### src/rtl/mul_pkg.sv
// Shared definitions for the Booth multiplier and the non-restoring divider.
package mul_pkg;

  localparam int WIDTH = 32;

  // Cycles from an accepted start to the done pulse for a non-zero divisor.
  localparam int DivLatency = WIDTH + 3;

  typedef logic [2:0] div_state_t;

  localparam div_state_t DIV_IDLE = 3'd0;
  localparam div_state_t DIV_PREP = 3'd1;
  localparam div_state_t DIV_ITER = 3'd2;
  localparam div_state_t DIV_FIX  = 3'd3;
  localparam div_state_t DIV_DONE = 3'd4;

endpackage

### src/rtl/nr_divider_if.sv
// Request/result bundle of the divider. The master is the issuing controller
// and the slave is the divider.
interface nr_divider_if #(
  parameter int WIDTH = mul_pkg::WIDTH
) ();

  // Handshake: start is a one-cycle request that is honoured only while
  // busy_o is low. The operands and signed_i are sampled on that same edge.
  // busy_o stays high until done_o, inclusive. done_o pulses for exactly one
  // cycle, and the result registers hold until the next completed operation.
  logic             start;
  logic [WIDTH-1:0] dividend_i;
  logic [WIDTH-1:0] divisor_i;
  logic             signed_i;
  logic [WIDTH-1:0] quotient_o;
  logic [WIDTH-1:0] remainder_o;
  logic             div_by_zero_o;
  logic             busy_o;
  logic             done_o;

  modport master (
    output start, dividend_i, divisor_i, signed_i,
    input  quotient_o, remainder_o, div_by_zero_o, busy_o, done_o
  );

  modport slave (
    input  start, dividend_i, divisor_i, signed_i,
    output quotient_o, remainder_o, div_by_zero_o, busy_o, done_o
  );

endinterface

### src/rtl/nr_divider_step.sv
// One radix-2 non-restoring step: shift the partial remainder left, then
// add or subtract the divisor magnitude.
module div_step
  import mul_pkg::*;
#(
  parameter int WIDTH = mul_pkg::WIDTH
) (
  input  logic [WIDTH:0]   p,
  input  logic             q_msb,
  input  logic [WIDTH-1:0] d_mag,
  output logic [WIDTH:0]   p_next,
  output logic             q_bit
);

  logic [WIDTH:0] shifted;
  logic [WIDTH:0] d_ext;

  // The sign of the pre-shift remainder selects the operation. The shifted
  // value may wrap, but the result always fits in WIDTH+1 bits.
  always_comb begin
    shifted = {p[WIDTH-1:0], q_msb};
    d_ext   = {1'b0, d_mag};
    p_next  = p[WIDTH] ? (shifted + d_ext) : (shifted - d_ext);
    q_bit   = ~p_next[WIDTH];
  end

endmodule

### src/rtl/nr_divider.sv
// Sequential radix-2 non-restoring divider with sign handling and final
// remainder correction. Signed or unsigned WIDTH-bit operands.
module nr_divider
  import mul_pkg::*;
#(
  parameter int WIDTH = mul_pkg::WIDTH
) (
  input  logic       clk,
  input  logic       rst_n,
  nr_divider_if.slave bus,
  output div_state_t state_dbg
);

  localparam int CntW = (WIDTH > 1) ? $clog2(WIDTH) : 1;

  div_state_t       state;
  logic [WIDTH-1:0] dividend_r;
  logic [WIDTH-1:0] divisor_r;
  logic             signed_r;
  logic             q_neg;
  logic             r_neg;
  logic [WIDTH:0]   p;
  logic [WIDTH-1:0] q;
  logic [WIDTH-1:0] d_mag;
  logic [CntW-1:0]  cnt;
  logic [WIDTH-1:0] quotient;
  logic [WIDTH-1:0] remainder;
  logic             div_by_zero;

  logic             sign_a;
  logic             sign_b;
  logic [WIDTH-1:0] mag_a;
  logic [WIDTH-1:0] mag_b;
  logic [WIDTH:0]   p_next;
  logic             q_bit;
  logic [WIDTH-1:0] p_fix;

  // The magnitude of MIN is MIN reinterpreted as unsigned, so MIN / -1 needs
  // no special case.
  always_comb begin
    sign_a = signed_r & dividend_r[WIDTH-1];
    sign_b = signed_r & divisor_r[WIDTH-1];
    mag_a  = sign_a ? -dividend_r : dividend_r;
    mag_b  = sign_b ? -divisor_r  : divisor_r;
    p_fix  = p[WIDTH] ? (p[WIDTH-1:0] + d_mag) : p[WIDTH-1:0];
  end

  div_step #(.WIDTH(WIDTH)) u_step (
    .p      (p),
    .q_msb  (q[WIDTH-1]),
    .d_mag  (d_mag),
    .p_next (p_next),
    .q_bit  (q_bit)
  );

  always_ff @(posedge clk or negedge rst_n) begin
    if (!rst_n) begin
      state       <= DIV_IDLE;
      dividend_r  <= '0;
      divisor_r   <= '0;
      signed_r    <= 1'b0;
      q_neg       <= 1'b0;
      r_neg       <= 1'b0;
      p           <= '0;
      q           <= '0;
      d_mag       <= '0;
      cnt         <= '0;
      quotient    <= '0;
      remainder   <= '0;
      div_by_zero <= 1'b0;
    end else begin
      case (state)
        DIV_IDLE: begin
          if (bus.start) begin
            dividend_r <= bus.dividend_i;
            divisor_r  <= bus.divisor_i;
            signed_r   <= bus.signed_i;
            state      <= DIV_PREP;
          end
        end
        DIV_PREP: begin
          q_neg <= sign_a ^ sign_b;
          r_neg <= sign_a;
          p     <= '0;
          q     <= mag_a;
          d_mag <= mag_b;
          cnt   <= CntW'(WIDTH - 1);
          if (divisor_r == '0) begin
            quotient    <= '1;
            remainder   <= dividend_r;
            div_by_zero <= 1'b1;
            state       <= DIV_DONE;
          end else begin
            state <= DIV_ITER;
          end
        end
        DIV_ITER: begin
          p <= p_next;
          q <= {q[WIDTH-2:0], q_bit};
          if (cnt == '0) begin
            state <= DIV_FIX;
          end else begin
            cnt <= cnt - 1'b1;
          end
        end
        DIV_FIX: begin
          quotient    <= q_neg ? -q : q;
          remainder   <= r_neg ? -p_fix : p_fix;
          div_by_zero <= 1'b0;
          state       <= DIV_DONE;
        end
        DIV_DONE: begin
          state <= DIV_IDLE;
        end
        default: begin
          state <= DIV_IDLE;
        end
      endcase
    end
  end

  assign bus.quotient_o    = quotient;
  assign bus.remainder_o   = remainder;
  assign bus.div_by_zero_o = div_by_zero;
  assign bus.busy_o        = (state != DIV_IDLE);
  assign bus.done_o        = (state == DIV_DONE);
  assign state_dbg         = state;

endmodule

### src/flat_wrapper.sv
// flat-port wrapper written by rule: the top's interface ports become plain ports
module nr_divider_flat import mul_pkg::*;
#(
  parameter int WIDTH = mul_pkg::WIDTH
)
  (clk, rst_n, state_dbg, bus_start, bus_dividend_i, bus_divisor_i, bus_signed_i, bus_quotient_o, bus_remainder_o, bus_div_by_zero_o, bus_busy_o, bus_done_o);
  nr_divider_if #(.WIDTH(WIDTH)) bus_i ();
  input  logic clk;
  input  logic rst_n;
  output div_state_t state_dbg;
  input wire logic [$bits(bus_i.start)-1:0] bus_start;
  input wire logic [$bits(bus_i.dividend_i)-1:0] bus_dividend_i;
  input wire logic [$bits(bus_i.divisor_i)-1:0] bus_divisor_i;
  input wire logic [$bits(bus_i.signed_i)-1:0] bus_signed_i;
  output wire logic [$bits(bus_i.quotient_o)-1:0] bus_quotient_o;
  output wire logic [$bits(bus_i.remainder_o)-1:0] bus_remainder_o;
  output wire logic [$bits(bus_i.div_by_zero_o)-1:0] bus_div_by_zero_o;
  output wire logic [$bits(bus_i.busy_o)-1:0] bus_busy_o;
  output wire logic [$bits(bus_i.done_o)-1:0] bus_done_o;
  assign bus_i.start = bus_start;
  assign bus_i.dividend_i = bus_dividend_i;
  assign bus_i.divisor_i = bus_divisor_i;
  assign bus_i.signed_i = bus_signed_i;
  assign bus_quotient_o = bus_i.quotient_o;
  assign bus_remainder_o = bus_i.remainder_o;
  assign bus_div_by_zero_o = bus_i.div_by_zero_o;
  assign bus_busy_o = bus_i.busy_o;
  assign bus_done_o = bus_i.done_o;
  nr_divider #(.WIDTH(WIDTH)) u_core (.clk(clk), .rst_n(rst_n), .bus(bus_i), .state_dbg(state_dbg));
endmodule
### config.mk
export PLATFORM = asap7
export DESIGN_NAME = nr_divider_flat
export DESIGN_NICKNAME = d
export VERILOG_FILES = /design/src/rtl/mul_pkg.sv /design/src/rtl/nr_divider_if.sv /design/src/rtl/nr_divider_step.sv /design/src/rtl/nr_divider.sv /design/src/flat_wrapper.sv
export SDC_FILE = /design/constraint.sdc
export NUM_CORES = 1
export LEC_CHECK = 0
export ABC_CLOCK_PERIOD_IN_PS = 980
export BUFFER_PORTS_ARGS = -buffer_cell BUFx4_ASAP7_75t_R
export CAP_MARGIN = 15
export CORE_MARGIN = 2
export CORE_UTILIZATION = 45
export CORNER = TC
export CTS_BUF_LIST = BUFx2_ASAP7_75t_R
export DETAILED_ROUTE_END_ITERATION = 10
export GPL_ROUTABILITY_DRIVEN = 0
export PLACE_DENSITY = 0.63
export SLEW_MARGIN = 5
export SYNTH_ARGS = -nofsm -noshare
export SYNTH_HDL_FRONTEND = slang
export SYNTH_SLANG_ARGS = --single-unit
### constraint.sdc
# times in ps, capacitances in fF
create_clock -name clk -period 980 [get_ports clk]
set_clock_uncertainty 10 [all_clocks]
set_input_delay 49 -clock clk [delete_from_list [all_inputs] [get_ports clk]]
set_output_delay 49 -clock clk [all_outputs]
set_load 1 [all_outputs]
Yosys cells after proc, flatten, opt, wreduce, memory -nomap -nowiden
Cells that the tools add are included.
{ "word_totals": {"regBits": 237, "inputBits": 68, "out_inout_bits": 70, "elab_cells": 63} }
{ "classes": {"n_addsub": 8, "eq_ne": 8, "mux": 20, "n_bitwise": 4, "reduce_logical": 10} }
{ "op_table": {"columns": ["cell", "n"], "rows": [
  ["32-bit 2-to-1 mux", 7],
  ["32-bit one-hot mux with 2 select lines", 3],
  ["32-bit negator", 4],
  ["33-bit one-hot mux with 2 select lines", 1],
  ["33-bit by 32-bit adder with 33-bit output", 1],
  ["33-bit 2-to-1 mux", 1],
  ["33-bit by 32-bit subtractor with 33-bit output", 1],
  ["32-bit adder", 1],
  ["32-bit zero test", 1],
  ["3-bit one-hot mux with 4 select lines", 1],
  ["5-bit one-hot mux with 2 select lines", 1],
  ["3-bit 2-to-1 mux", 3],
  ["2-bit AND reduction", 4],
  ["3-bit by 2-bit equality test with 1-bit output (second input constant)", 2],
  ["5-bit zero test", 1],
  ["5-bit 2-to-1 mux", 1],
  ["5-bit by 1-bit subtractor with 5-bit output (second input constant)", 1],
  ["2-bit by 1-bit != test with 1-bit output (second input constant)", 2],
  ["2-bit != test (second input constant)", 2],
  ["2-bit nonzero test", 2],
  ["3-bit by 1-bit equality test with 1-bit output (second input constant)", 1],
  ["3-bit equality test (second input constant)", 1],
  ["3-bit zero test", 1],
  ["3-bit nonzero test", 1],
  ["other kinds (5)", 6]
]} }

Longest topological paths before layout
Gate-level depths: netlist of run 1.
{ "depth": {"depth_word": 5, "mapped_depth": 15, "mapped_depth_nobuf": 13} }

By module
A second synthesis of run 1 with hierarchy kept.
{ "unflattened": {"cells_unflattened": 2234, "hier_area_um2": 299.896} }
{ "by_module_without_submodules": {"columns": ["module", "instances", "cells_per_inst", "area_each_um2", "seq_area_each_um2"], "rows": [
  ["nr_divider", 1, 1847, 254.683, 89.842],
  ["div_step", 1, 387, 45.213, 0.000]
]} }

Worst setup path before layout of run 1
OpenSTA, ideal clock, no wires.
{ "synth_path": {"path_kind": "reg-to-reg", "startpoint": "register u_core.d_mag[0]", "endpoint": "register u_core.remainder[21], in the netlist u_core.bus.remainder_o[21]", "setup_ps": 18.8, "t_arrival_ps": 569.4, "required_ps": 951.2, "path_slack_ps": 381.8, "path_stages_with_launch": 15, "path_buffers": 1, "synth_period_minus_slack_ps": 598.2, "path_cell_list": "DFFASRHQNx1 > BUFx2 > NOR2x1 > FAx1 > XNOR2x2 > OR3x1 > AO21x1 > AO221x1 > OR3x1 > AO221x1 > OR5x1 > OR4x1 > OA31x2 > XOR2x2 > AO21x2"} }
{ "synth_between": {"elab_chain_cells": 5} }
{ "synth_lines": {"columns": ["element", "line_no", "text"], "rows": [
  ["from (decl)", "nr_divider.sv:24", "logic [WIDTH-1:0] d_mag;"],
  ["from (signal assigned)", "nr_divider.sv:86", "d_mag <= mag_b;"],
  ["32-bit adder (*)", "nr_divider.sv:45", "p_fix = p[WIDTH] ? (p[WIDTH-1:0] + d_mag) : p[WIDTH-1:0];"],
  ["32-bit 2-to-1 mux (*)", "nr_divider.sv:45", null],
  ["32-bit negator", "nr_divider.sv:108", "remainder <= r_neg ? -p_fix : p_fix;"],
  ["32-bit 2-to-1 mux (*)", "nr_divider.sv:108", null],
  ["32-bit one-hot mux with 2 select lines (*)", "nr_divider.sv:72", "case (state)"],
  ["to (signal assigned)", "nr_divider.sv:90", "remainder <= dividend_r;"],
  ["to (signal assigned)", "nr_divider.sv:108", null],
  ["to (decl)", "nr_divider.sv:27", "logic [WIDTH-1:0] remainder;"]
]} }
Every way passes the cells marked *; elsewhere a longest branch is shown, timed or not.
A chain may end at the register's enable or synchronous reset.

Final worst setup path of run 1
{ "layout_path": {"startpoint": "register u_core.divisor_r[1]", "endpoint": "register u_core.quotient[23], in the netlist u_core.bus.quotient_o[23]"} }
{ "layout_between": {"elab_chain_cells": 3} }
{ "layout_lines": {"columns": ["element", "line_no", "text"], "rows": [
  ["from (decl)", "nr_divider.sv:18", "logic [WIDTH-1:0] divisor_r;"],
  ["from (signal assigned)", "nr_divider.sv:76", "divisor_r <= bus.divisor_i;"],
  ["32-bit zero test", "nr_divider.sv:88", "if (divisor_r == '0) begin"],
  ["2-bit by 1-bit != test with 1-bit output (no source line)", null, null],
  ["2-bit AND reduction (no source line)", null, null],
  ["to (signal assigned)", "nr_divider.sv:107", "quotient <= q_neg ? -q : q;"],
  ["to (decl)", "nr_divider.sv:26", "logic [WIDTH-1:0] quotient;"]
]} }
No other way between the ends.

==> metrics.md, run 1 <==
| Metric | Value |
|---|---|
| Slew Limit Headroom | 7.03% |
| Post-Layout Cell Count | 3209 |
| Crit Path Max Fanout | 30 |
| Compound-Gate Fraction of Synth Area | 26.7% |
| Count of final setup violators | 0 |
| Via count | 25721 |
| Hold Vio Cnt, Final | 0 |
| Port-buffer cells | 137 |
| CTS tree | done |
| HP Class | in -> async |
| Final wirelength | 8570 µm |
| Combinational family with the most area after synthesis | compound AO/OA/AOI/OAI gates |
| Synth Register Bits | 237 |
| M3 Track Usage GR | 22.5% |
| Placed cell areas | 338 µm² |
| Ys flop type | DFFASRHQNx1 |
| Max Slew Vio Count | 0 |
| Setup WS pre-CTS | 318 ps |
| # Post-CTS Setup Buffers | 0 |
| GRT Resource Usage Total | 10.6% |
| CTS Buf Count | 47 |
| Max Cap Viol | 0 |
| M3 wire len | 4340 µm |
| P per Cell Area | 9070 nW/µm² |
| Core area | 694 µm² |
| Leakage power | 255 nW |
| DIE WIDTH | 30.6 µm |
| Setup TNS | 0 ps |
| Worst vdd ir | 2500 µV |
| Switching part of the total power | 45.6% |
| M4 capacity usage during global routing | 2.52% |
| Cell area after layout | 363 µm² |
| Worst reg2reg path depth | 9 |
| Worst-Skew Late Latency | 115 ps |
| Critical path data arrival time | 772 ps |
| Initial Util | 45.8% |
| Row count | 97 |
| Seq/Total Area, Yosys | 28.2% |
| DR pass1 iterations | 5 |
| Final period utilization | 71.0% |
| First-pass GRT wire length | 12800 µm |
| FMAX | 1440 MHz |
| Simple logic cell fraction of the synthesized area | 25.0% |
| Drt via density | 8.02 |
| # diodes | 0 |
| Placed instance count | 2853 |
| RSZ-0062 raised after global routing | no |
| Required time of the worst setup path | 1056 ps |
| Area Growth Syn to Fin | 14.2% |
| Clk slew on worst S/H paths | 26 ps |
| Largest net degree at the start of global routing | 121 |
| Clock network power share | 6.0% |
| Clock sink count | 237 |
| Synth Cell Area | 318 µm² |
| Post-synthesis xor/xnor area fraction | 12.6% |
| Setup crit end kind | register |
| DRC viols | 0 |
| Unique cell type count in the Yosys netlist | 54 |
| Status | completed |
| Wl on M2 | 3130 µm |
| Routed wl M4 | 824 µm |
| # H-tree levels | 2 |
| HPWL Detailed | 6180 µm |
| Power, Total | 3.30 mW |
| CP most frequent cell | AND5x2 |
| Avg Inst Size Synth | 0.133 µm² |
| Vias in the first global route | 23380 |
| Clock Path Buffers | 3 |
| Internal power | 1.79 mW |
| Setup ws final | 284 ps |
| Flop pwr share | 23.4% |
| Syn Inst Count | 2397 |
| First DRT Iteration DRCs | 745 |
| CTS Root Cell | BUFx2 |
| ANT nets after route | 0 |
| Die area | 936 µm² |
| P_sw | 1.50 mW |
| Worst-Margin Slew | 297 ps |
| Die height | 30.6 µm |
| Nets | 2999 |
| CP cell instances | AND5x2 -> AND5x1 -> AND5x2 -> AND3x1 -> AND4x1 -> NAND2x1 -> AND2x2 -> INVx1 -> OA21x2 |
| Combinational Power Share | 70.7% |
| Post-layout min period | 696 ps |
| IO Count | 138 |
| Fraction of the mapped netlist area in adder cells | 1.04% |
| GR Overflow Total | 0 |
| Wire length per cell | 2.67 µm |
| Layout cell share with drive strength beyond 1 | 39.7% |
| Post-synthesis async set-or-reset flop share | 100% |
| Slowest CP cell | AND2x2 |
| M2 Use GR | 23.9% |
| Max stage delay on crit path | 96 ps |
| Warning count from the yosys run | 1 |
| Crit path kind | reg -> reg |
| Top Usage Layer GRT | M2 |
| Startpoint Class | register |
[final cells by class]
class	instances	area, µm²
tie cells	237	10.4
flip-flops and latches	237	89.8
multi-input cells	1826	208
well taps	243	7.09
fillers	3640	331
clock inverters	17	1.08
clock buffers	69	5.03
inverters	157	6.90
repair buffers	423	35.4
[stage by stage]
step	hold WS, ps	util, %
after floorplan	17.8	-
after global placement	47.1	48.6
after detailed placement	47.5	48.6
after CTS	0.322	52.3
after global routing	1.31	52.3
final	15.1	52.3
[state kept, by name, summed over array words and instances (netlist names)]
register,cells
u_core.p,33
u_core.q,32
u_core.bus.div_by_zero_o,1
u_core.state_dbg,3
u_core.bus.quotient_o,32
u_core.divisor_r,32
u_core.d_mag,32
u_core.r_neg,1
u_core.signed_r,1
u_core.bus.remainder_o,32
u_core.cnt,5
u_core.q_neg,1
u_core.dividend_r,32
[timing repair]
action	4_1_cts	5_1_grt
endpoints found under the setup margin	0	0
hold buffers	267	3
endpoints found under the hold margin	183	28
[metal layers]
layer / up-vias / part of all wire [%]
M4: 219 / 9.6
M5: 0 / 3.1
M2: 14581 / 37
M3: 1554 / 51
M1: 9367 / -
M6: 0 / 0
M7: - / 0
[worst paths after layout]
path | startpoint | end | slack [ps]
worst max-delay path | u_core.divisor_r[1] | u_core.bus.quotient_o[23] | 284
worst min-delay path | rst_n | u_core.cnt[4] | 15
worst max register to register | u_core.divisor_r[1] | u_core.bus.quotient_o[23] | 284
worst min register to register | u_core.bus.quotient_o[26] | u_core.bus.quotient_o[26] | 47
max in group asynchronous | rst_n | u_core.p[23] | 831
min in group clk | bus_dividend_i[3] | u_core.dividend_r[3] | 18
[kinds of logic (layout without fill, tap and decap cells)]
family,Yosys count,in the layout
other,1,237
buffers and inverters,333,666
AO/OA/AOI/OAI,721,721
adder cells (fa/ha/maj),24,24
flip-flops,237,237
AND/OR/NAND/NOR,831,831
XOR/XNOR,250,250
[power by group through the flow]
stage	combinational, mW	sequential (mW)	clock, mW
CTS	2.32	0.766	0.199
global route	2.42	0.784	0.212
global placement	2.23	0.772	0
floorplan	2.13	0.609	0
finish	2.33	0.770	0.196
detailed placement	2.25	0.775	0
[synth_stat cells, types with 4 or more instances]
cell type	count	share of area (%)
NAND2x1	109	3.0
AO32x1	13	0.48
OA21x2	82	2.6
AND3x1	99	2.7
AND5x2	7	0.64
AND4x1	77	2.5
XOR2x1	4	0.22
OA31x2	12	0.82
OA211x2	44	1.6
OR3x1	84	2.3
AO21x1	280	7.7
NOR3x1	11	0.55
BUFx6f	4	0.18
NAND3x1	16	0.81
AOI221x1	11	0.71
AO211x2	11	0.81
AND5x1	26	0.95
OR4x1	44	1.4
AO31x2	14	1.0
OAI22x1	47	2.2
INVx1	156	2.1
OA22x2	21	0.96
AOI22x1	33	1.5
XOR2x2	86	4.3
MAJx2	22	0.91
XNOR2x2	154	7.8
AND2x2	155	4.3
AOI211x1	15	0.82
BUFx3	18	0.49
XNOR2x1	6	0.33
BUFx2	152	3.5
OAI21x1	53	1.9
NOR2x1	138	3.8
OR5x1	14	0.51
AO22x1	29	1.2
AO221x1	18	0.82
OR2x2	45	1.2
AOI21x1	30	1.1
DFFASRHQNx1	237	28
[cells in the final DEF, fill, tap and decap left out, types with 77 or more instances in the layout]
| cell type | Yosys | layout |
|---|---|---|
| AND3x1 | 99 | 99 |
| AND4x1 | 77 | 77 |
| XOR2x2 | 86 | 86 |
| OA21x2 | 82 | 82 |
| NAND2x1 | 109 | 109 |
| BUFx4 | 0 | 136 |
| OR3x1 | 84 | 84 |
| AND2x2 | 155 | 155 |
| NOR2x1 | 138 | 138 |
| TIEHIx1 | 1 | 237 |
| BUFx2 | 152 | 338 |
| INVx1 | 156 | 156 |
| AO21x1 | 280 | 280 |
| DFFASRHQNx1 | 237 | 237 |
| XNOR2x2 | 154 | 154 |
[critical path: cells and delay by family (launching register included)]
family,cells,cell delay (ps)
compound gates,1,37
buf+inv,1,69
flops,1,85
simple gates,7,446
No activity file was read; power rests on OpenSTA's default activity.
==> run 2: changes to the inputs <==
ABC_AREA = 1   (was not set)
ABC_CLOCK_PERIOD_IN_PS = 680   (was 980)
clock period = 680 ps   (was 980 ps; I/O delays follow)
==> metrics.md, run 2 <==
| Metric | Value |
|---|---|
| Clock sink count | 237 (unchanged) |
| Leakage power | 256 nW (was 255 nW) |
| Clock Path Buffers | 3 (unchanged) |
| Wl on M2 | 3060 µm (was 3130 µm) |
| Startpoint Class | register (unchanged) |
| # diodes | 0 (unchanged) |
| # H-tree levels | 2 (unchanged) |
| Max Cap Viol | 0 (unchanged) |
| Commonest cells after routing, fill and taps aside | BUFx2 (371), INVx1 (317), NAND2x1 (311) (was BUFx2 (338), AO21x1 (280), DFFASRHQNx1 (237), TIEHIx1 (237), INVx1 (156)) |
| DRC viols | 0 (unchanged) |
| Syn Inst Count | 2596 (was 2397) |
| Max FFs per register | 33 (unchanged) |
| CTS Root Cell | BUFx2 (unchanged) |
| Count of final setup violators | 0 (unchanged) |
| Vias in the first global route | 22300 (was 23380) |
| Final wirelength | 7970 µm (was 8570 µm) |
| Commonest cells post-synth | INVx1 (318), NAND2x1 (311), NOR2x1 (310), DFFASRHQNx1 (237), OAI21x1 (201) (was AO21x1 (280), DFFASRHQNx1 (237), INVx1 (156), AND2x2 (155), XNOR2x2 (154)) |
| RSZ-0062 raised after global routing | no (unchanged) |
| Post-synthesis async set-or-reset flop share | 100% (unchanged) |
| GR Overflow Total | 0 (unchanged) |
| Synth Register Bits | 237 (unchanged) |
| DR top layer | M5 (unchanged) |
| Via count | 24600 (was 25721) |
| Synth Cell Area | 321 µm² (was 318 µm²) |
| First DRT Iteration DRCs | 462 (was 745) |
| Largest area contributor in the netlist | DFFASRHQNx1 (unchanged) |
| Status | completed (unchanged) |
| Crit Path Max Fanout | 8 (was 30) |
| FMAX | 1690 MHz (was 1440 MHz) |
| Ys flop type | DFFASRHQNx1 (unchanged) |
| Unique cell type count in the Yosys netlist | 47 (was 54) |
| Routed wl M4 | 684 µm (was 824 µm) |
| First-pass GRT wire length | 12000 µm (was 12800 µm) |
| # Post-CTS Setup Buffers | 0 (unchanged) |
| Largest net degree at the start of global routing | 103 (was 121) |
| M3 wire len | 4040 µm (was 4340 µm) |
| HPWL Detailed | 5990 µm (was 6180 µm) |
| CTS Buf Count | 46 (was 47) |
| Die area | 942 µm² (was 936 µm²) |
| Avg Inst Size Synth | 0.123 µm² (was 0.133 µm²) |
| Drt via density | 7.07 (was 8.02) |
| Worst-Margin Slew | 239 ps (was 297 ps) |
| Required time of the worst setup path | 756 ps (was 1056 ps) |
| CTS tree | done (unchanged) |
| Post-Layout Cell Count | 3480 (was 3209) |
| HP Class | in -> async (unchanged) |
| Row count | 98 (was 97) |
| Die height | 30.7 µm (was 30.6 µm) |
| DR pass1 iterations | 4 (was 5) |
| Port-buffer cells | 137 (unchanged) |
| Area Growth Syn to Fin | 15.6% (was 14.2%) |
| Seq/Total Area, Yosys | 28.0% (was 28.2%) |
| Layout cell share with drive strength beyond 1 | 30.3% (was 39.7%) |
| Most common cell after layout, fill and taps aside | BUFx2 (unchanged) |
| Largest register by flop count | u_core.p (unchanged) |
| Placed cell areas | 342 µm² (was 338 µm²) |
| Worst hold slack | 13.7 ps (was 15.1 ps) |
| Hold Vio Cnt, Final | 0 (unchanged) |
| Cell area after layout | 370 µm² (was 363 µm²) |
| Wire length per cell | 2.29 µm (was 2.67 µm) |
| Top-area cell type share of the netlist area | 28.0% (was 28.2%) |
| ANT nets after route | 0 (unchanged) |
| Crit path kind | reg -> reg (unchanged) |
| Hold Buf Count CTS | 271 (was 267) |
| Worst-Skew Late Latency | 111 ps (was 115 ps) |
| Worst vdd ir | 3820 µV (was 2500 µV) |
| Setup TNS | 0 ps (unchanged) |
| Nets | 3268 (was 2999) |
| IO Count | 138 (unchanged) |
| DIE WIDTH | 30.7 µm (was 30.6 µm) |
| Clk slew on worst S/H paths | 27 ps (was 26 ps) |
| Warning count from the yosys run | 1 (unchanged) |
| P per Cell Area | 13000 nW/µm² (was 9070 nW/µm²) |
| Slew Limit Headroom | 25.4% (was 7.03%) |
| Most area-consuming cells after synthesis | DFFASRHQNx1 (28%), NAND2x1 (8.5%), NOR2x1 (8.5%) (was DFFASRHQNx1 (28%), XNOR2x2 (7.8%), AO21x1 (7.7%)) |
| Initial Util | 45.5% (was 45.8%) |
| Post-layout min period | 590 ps (was 696 ps) |
| Critical path data arrival time | 666 ps (was 772 ps) |
| Placed instance count | 3093 (was 2853) |
| Core area | 704 µm² (was 694 µm²) |
| Setup crit end kind | register (unchanged) |
| GRT Resource Usage Total | 9.86% (was 10.6%) |
| Max Slew Vio Count | 0 (unchanged) |
| Final period utilization | 86.8% (was 71.0%) |
| Top-count cell post-synth | INVx1 (was AO21x1) |
run 2: path summary, 6_finish.rpt:
kind,from,end,slack [ps],cells after the start
setup / recovery,u_core.d_mag[0],u_core.bus.remainder_o[24],90,19
hold / removal,rst_n,u_core.d_mag[31],14,6
setup reg to reg,u_core.d_mag[0],u_core.bus.remainder_o[24],90,19
hold reg to reg,u_core.cnt[3],u_core.cnt[3],46,1
max in group asynchronous,rst_n,u_core.p[4],539,7
min in group clk,bus_dividend_i[15],u_core.dividend_r[15],14,6
run 2: layout make-up:
cell class / count / area, µm²
repair buffers: 463 / 38.6
multi-input cells: 1887 / 204
flip-flops and latches: 237 / 89.8
tie cells: 237 / 10.4
well taps: 246 / 7.17
clock buffers: 69 / 5.03
fillers: 3759 / 334
clock inverters: 15 / 0.962
inverters: 326 / 14.4
run 2: metrics by stage:
step,utilization (%),power (mW),setup WS (ps)
6_report,52.6,4.83,89.8
5_1_grt,52.6,5.04,66.6
4_1_cts,52.3,4.83,91.7
3_5_place_dp,48.6,4.46,96.1
3_3_place_gp,48.6,4.43,105
2_1_floorplan,-,4.04,156
run 2: power by group:
part | internal [mW] | total (mW) | switching, mW
combinational | 1.59 | 3.53 | 1.94
clock | 0.106 | 0.277 | 0.170
sequential | 0.703 | 1.03 | 0.325
run 2: cell families (layout without fill, tap and decap cells):
group                    count (synthesis)  in the layout  synth area share, %
flip-flops                             237            237                 28.0
adder cells (fa/ha/maj)                  4              4                0.209
XOR/XNOR                               204            204                 10.2
other                                    1            237               0.0136
AND/OR/NAND/NOR                        950            950                 28.0
buffers and inverters                  471            873                 8.29
AO/OA/AOI/OAI                          729            729                 25.2
run 2: critical path, cell delays in order, from the launching register on:
cell	delay, ps
DFFASRHQNx1	102
NOR2x2	28
FAx1	56
AO21x1	35
NAND2x1	22
INVx1	15
NAND3x1	22
NOR2x1	26
NAND2x2	22
NOR2x2	17
NAND2x2	23
NOR2x2	15
NAND2x2	14
NOR2x2	17
NAND2x2	19
OAI21x1	36
NAND2x2	29
XOR2x1	26
OAI21x1	16
NAND2x2	13
run 2: layer usage:
layer	vias to the layer above	track usage, %
M2	13869	23.3
M4	144	1.92
M6	0	0
M5	0	1.51
M3	1221	20.9
M7	-	0
M1	9366	-
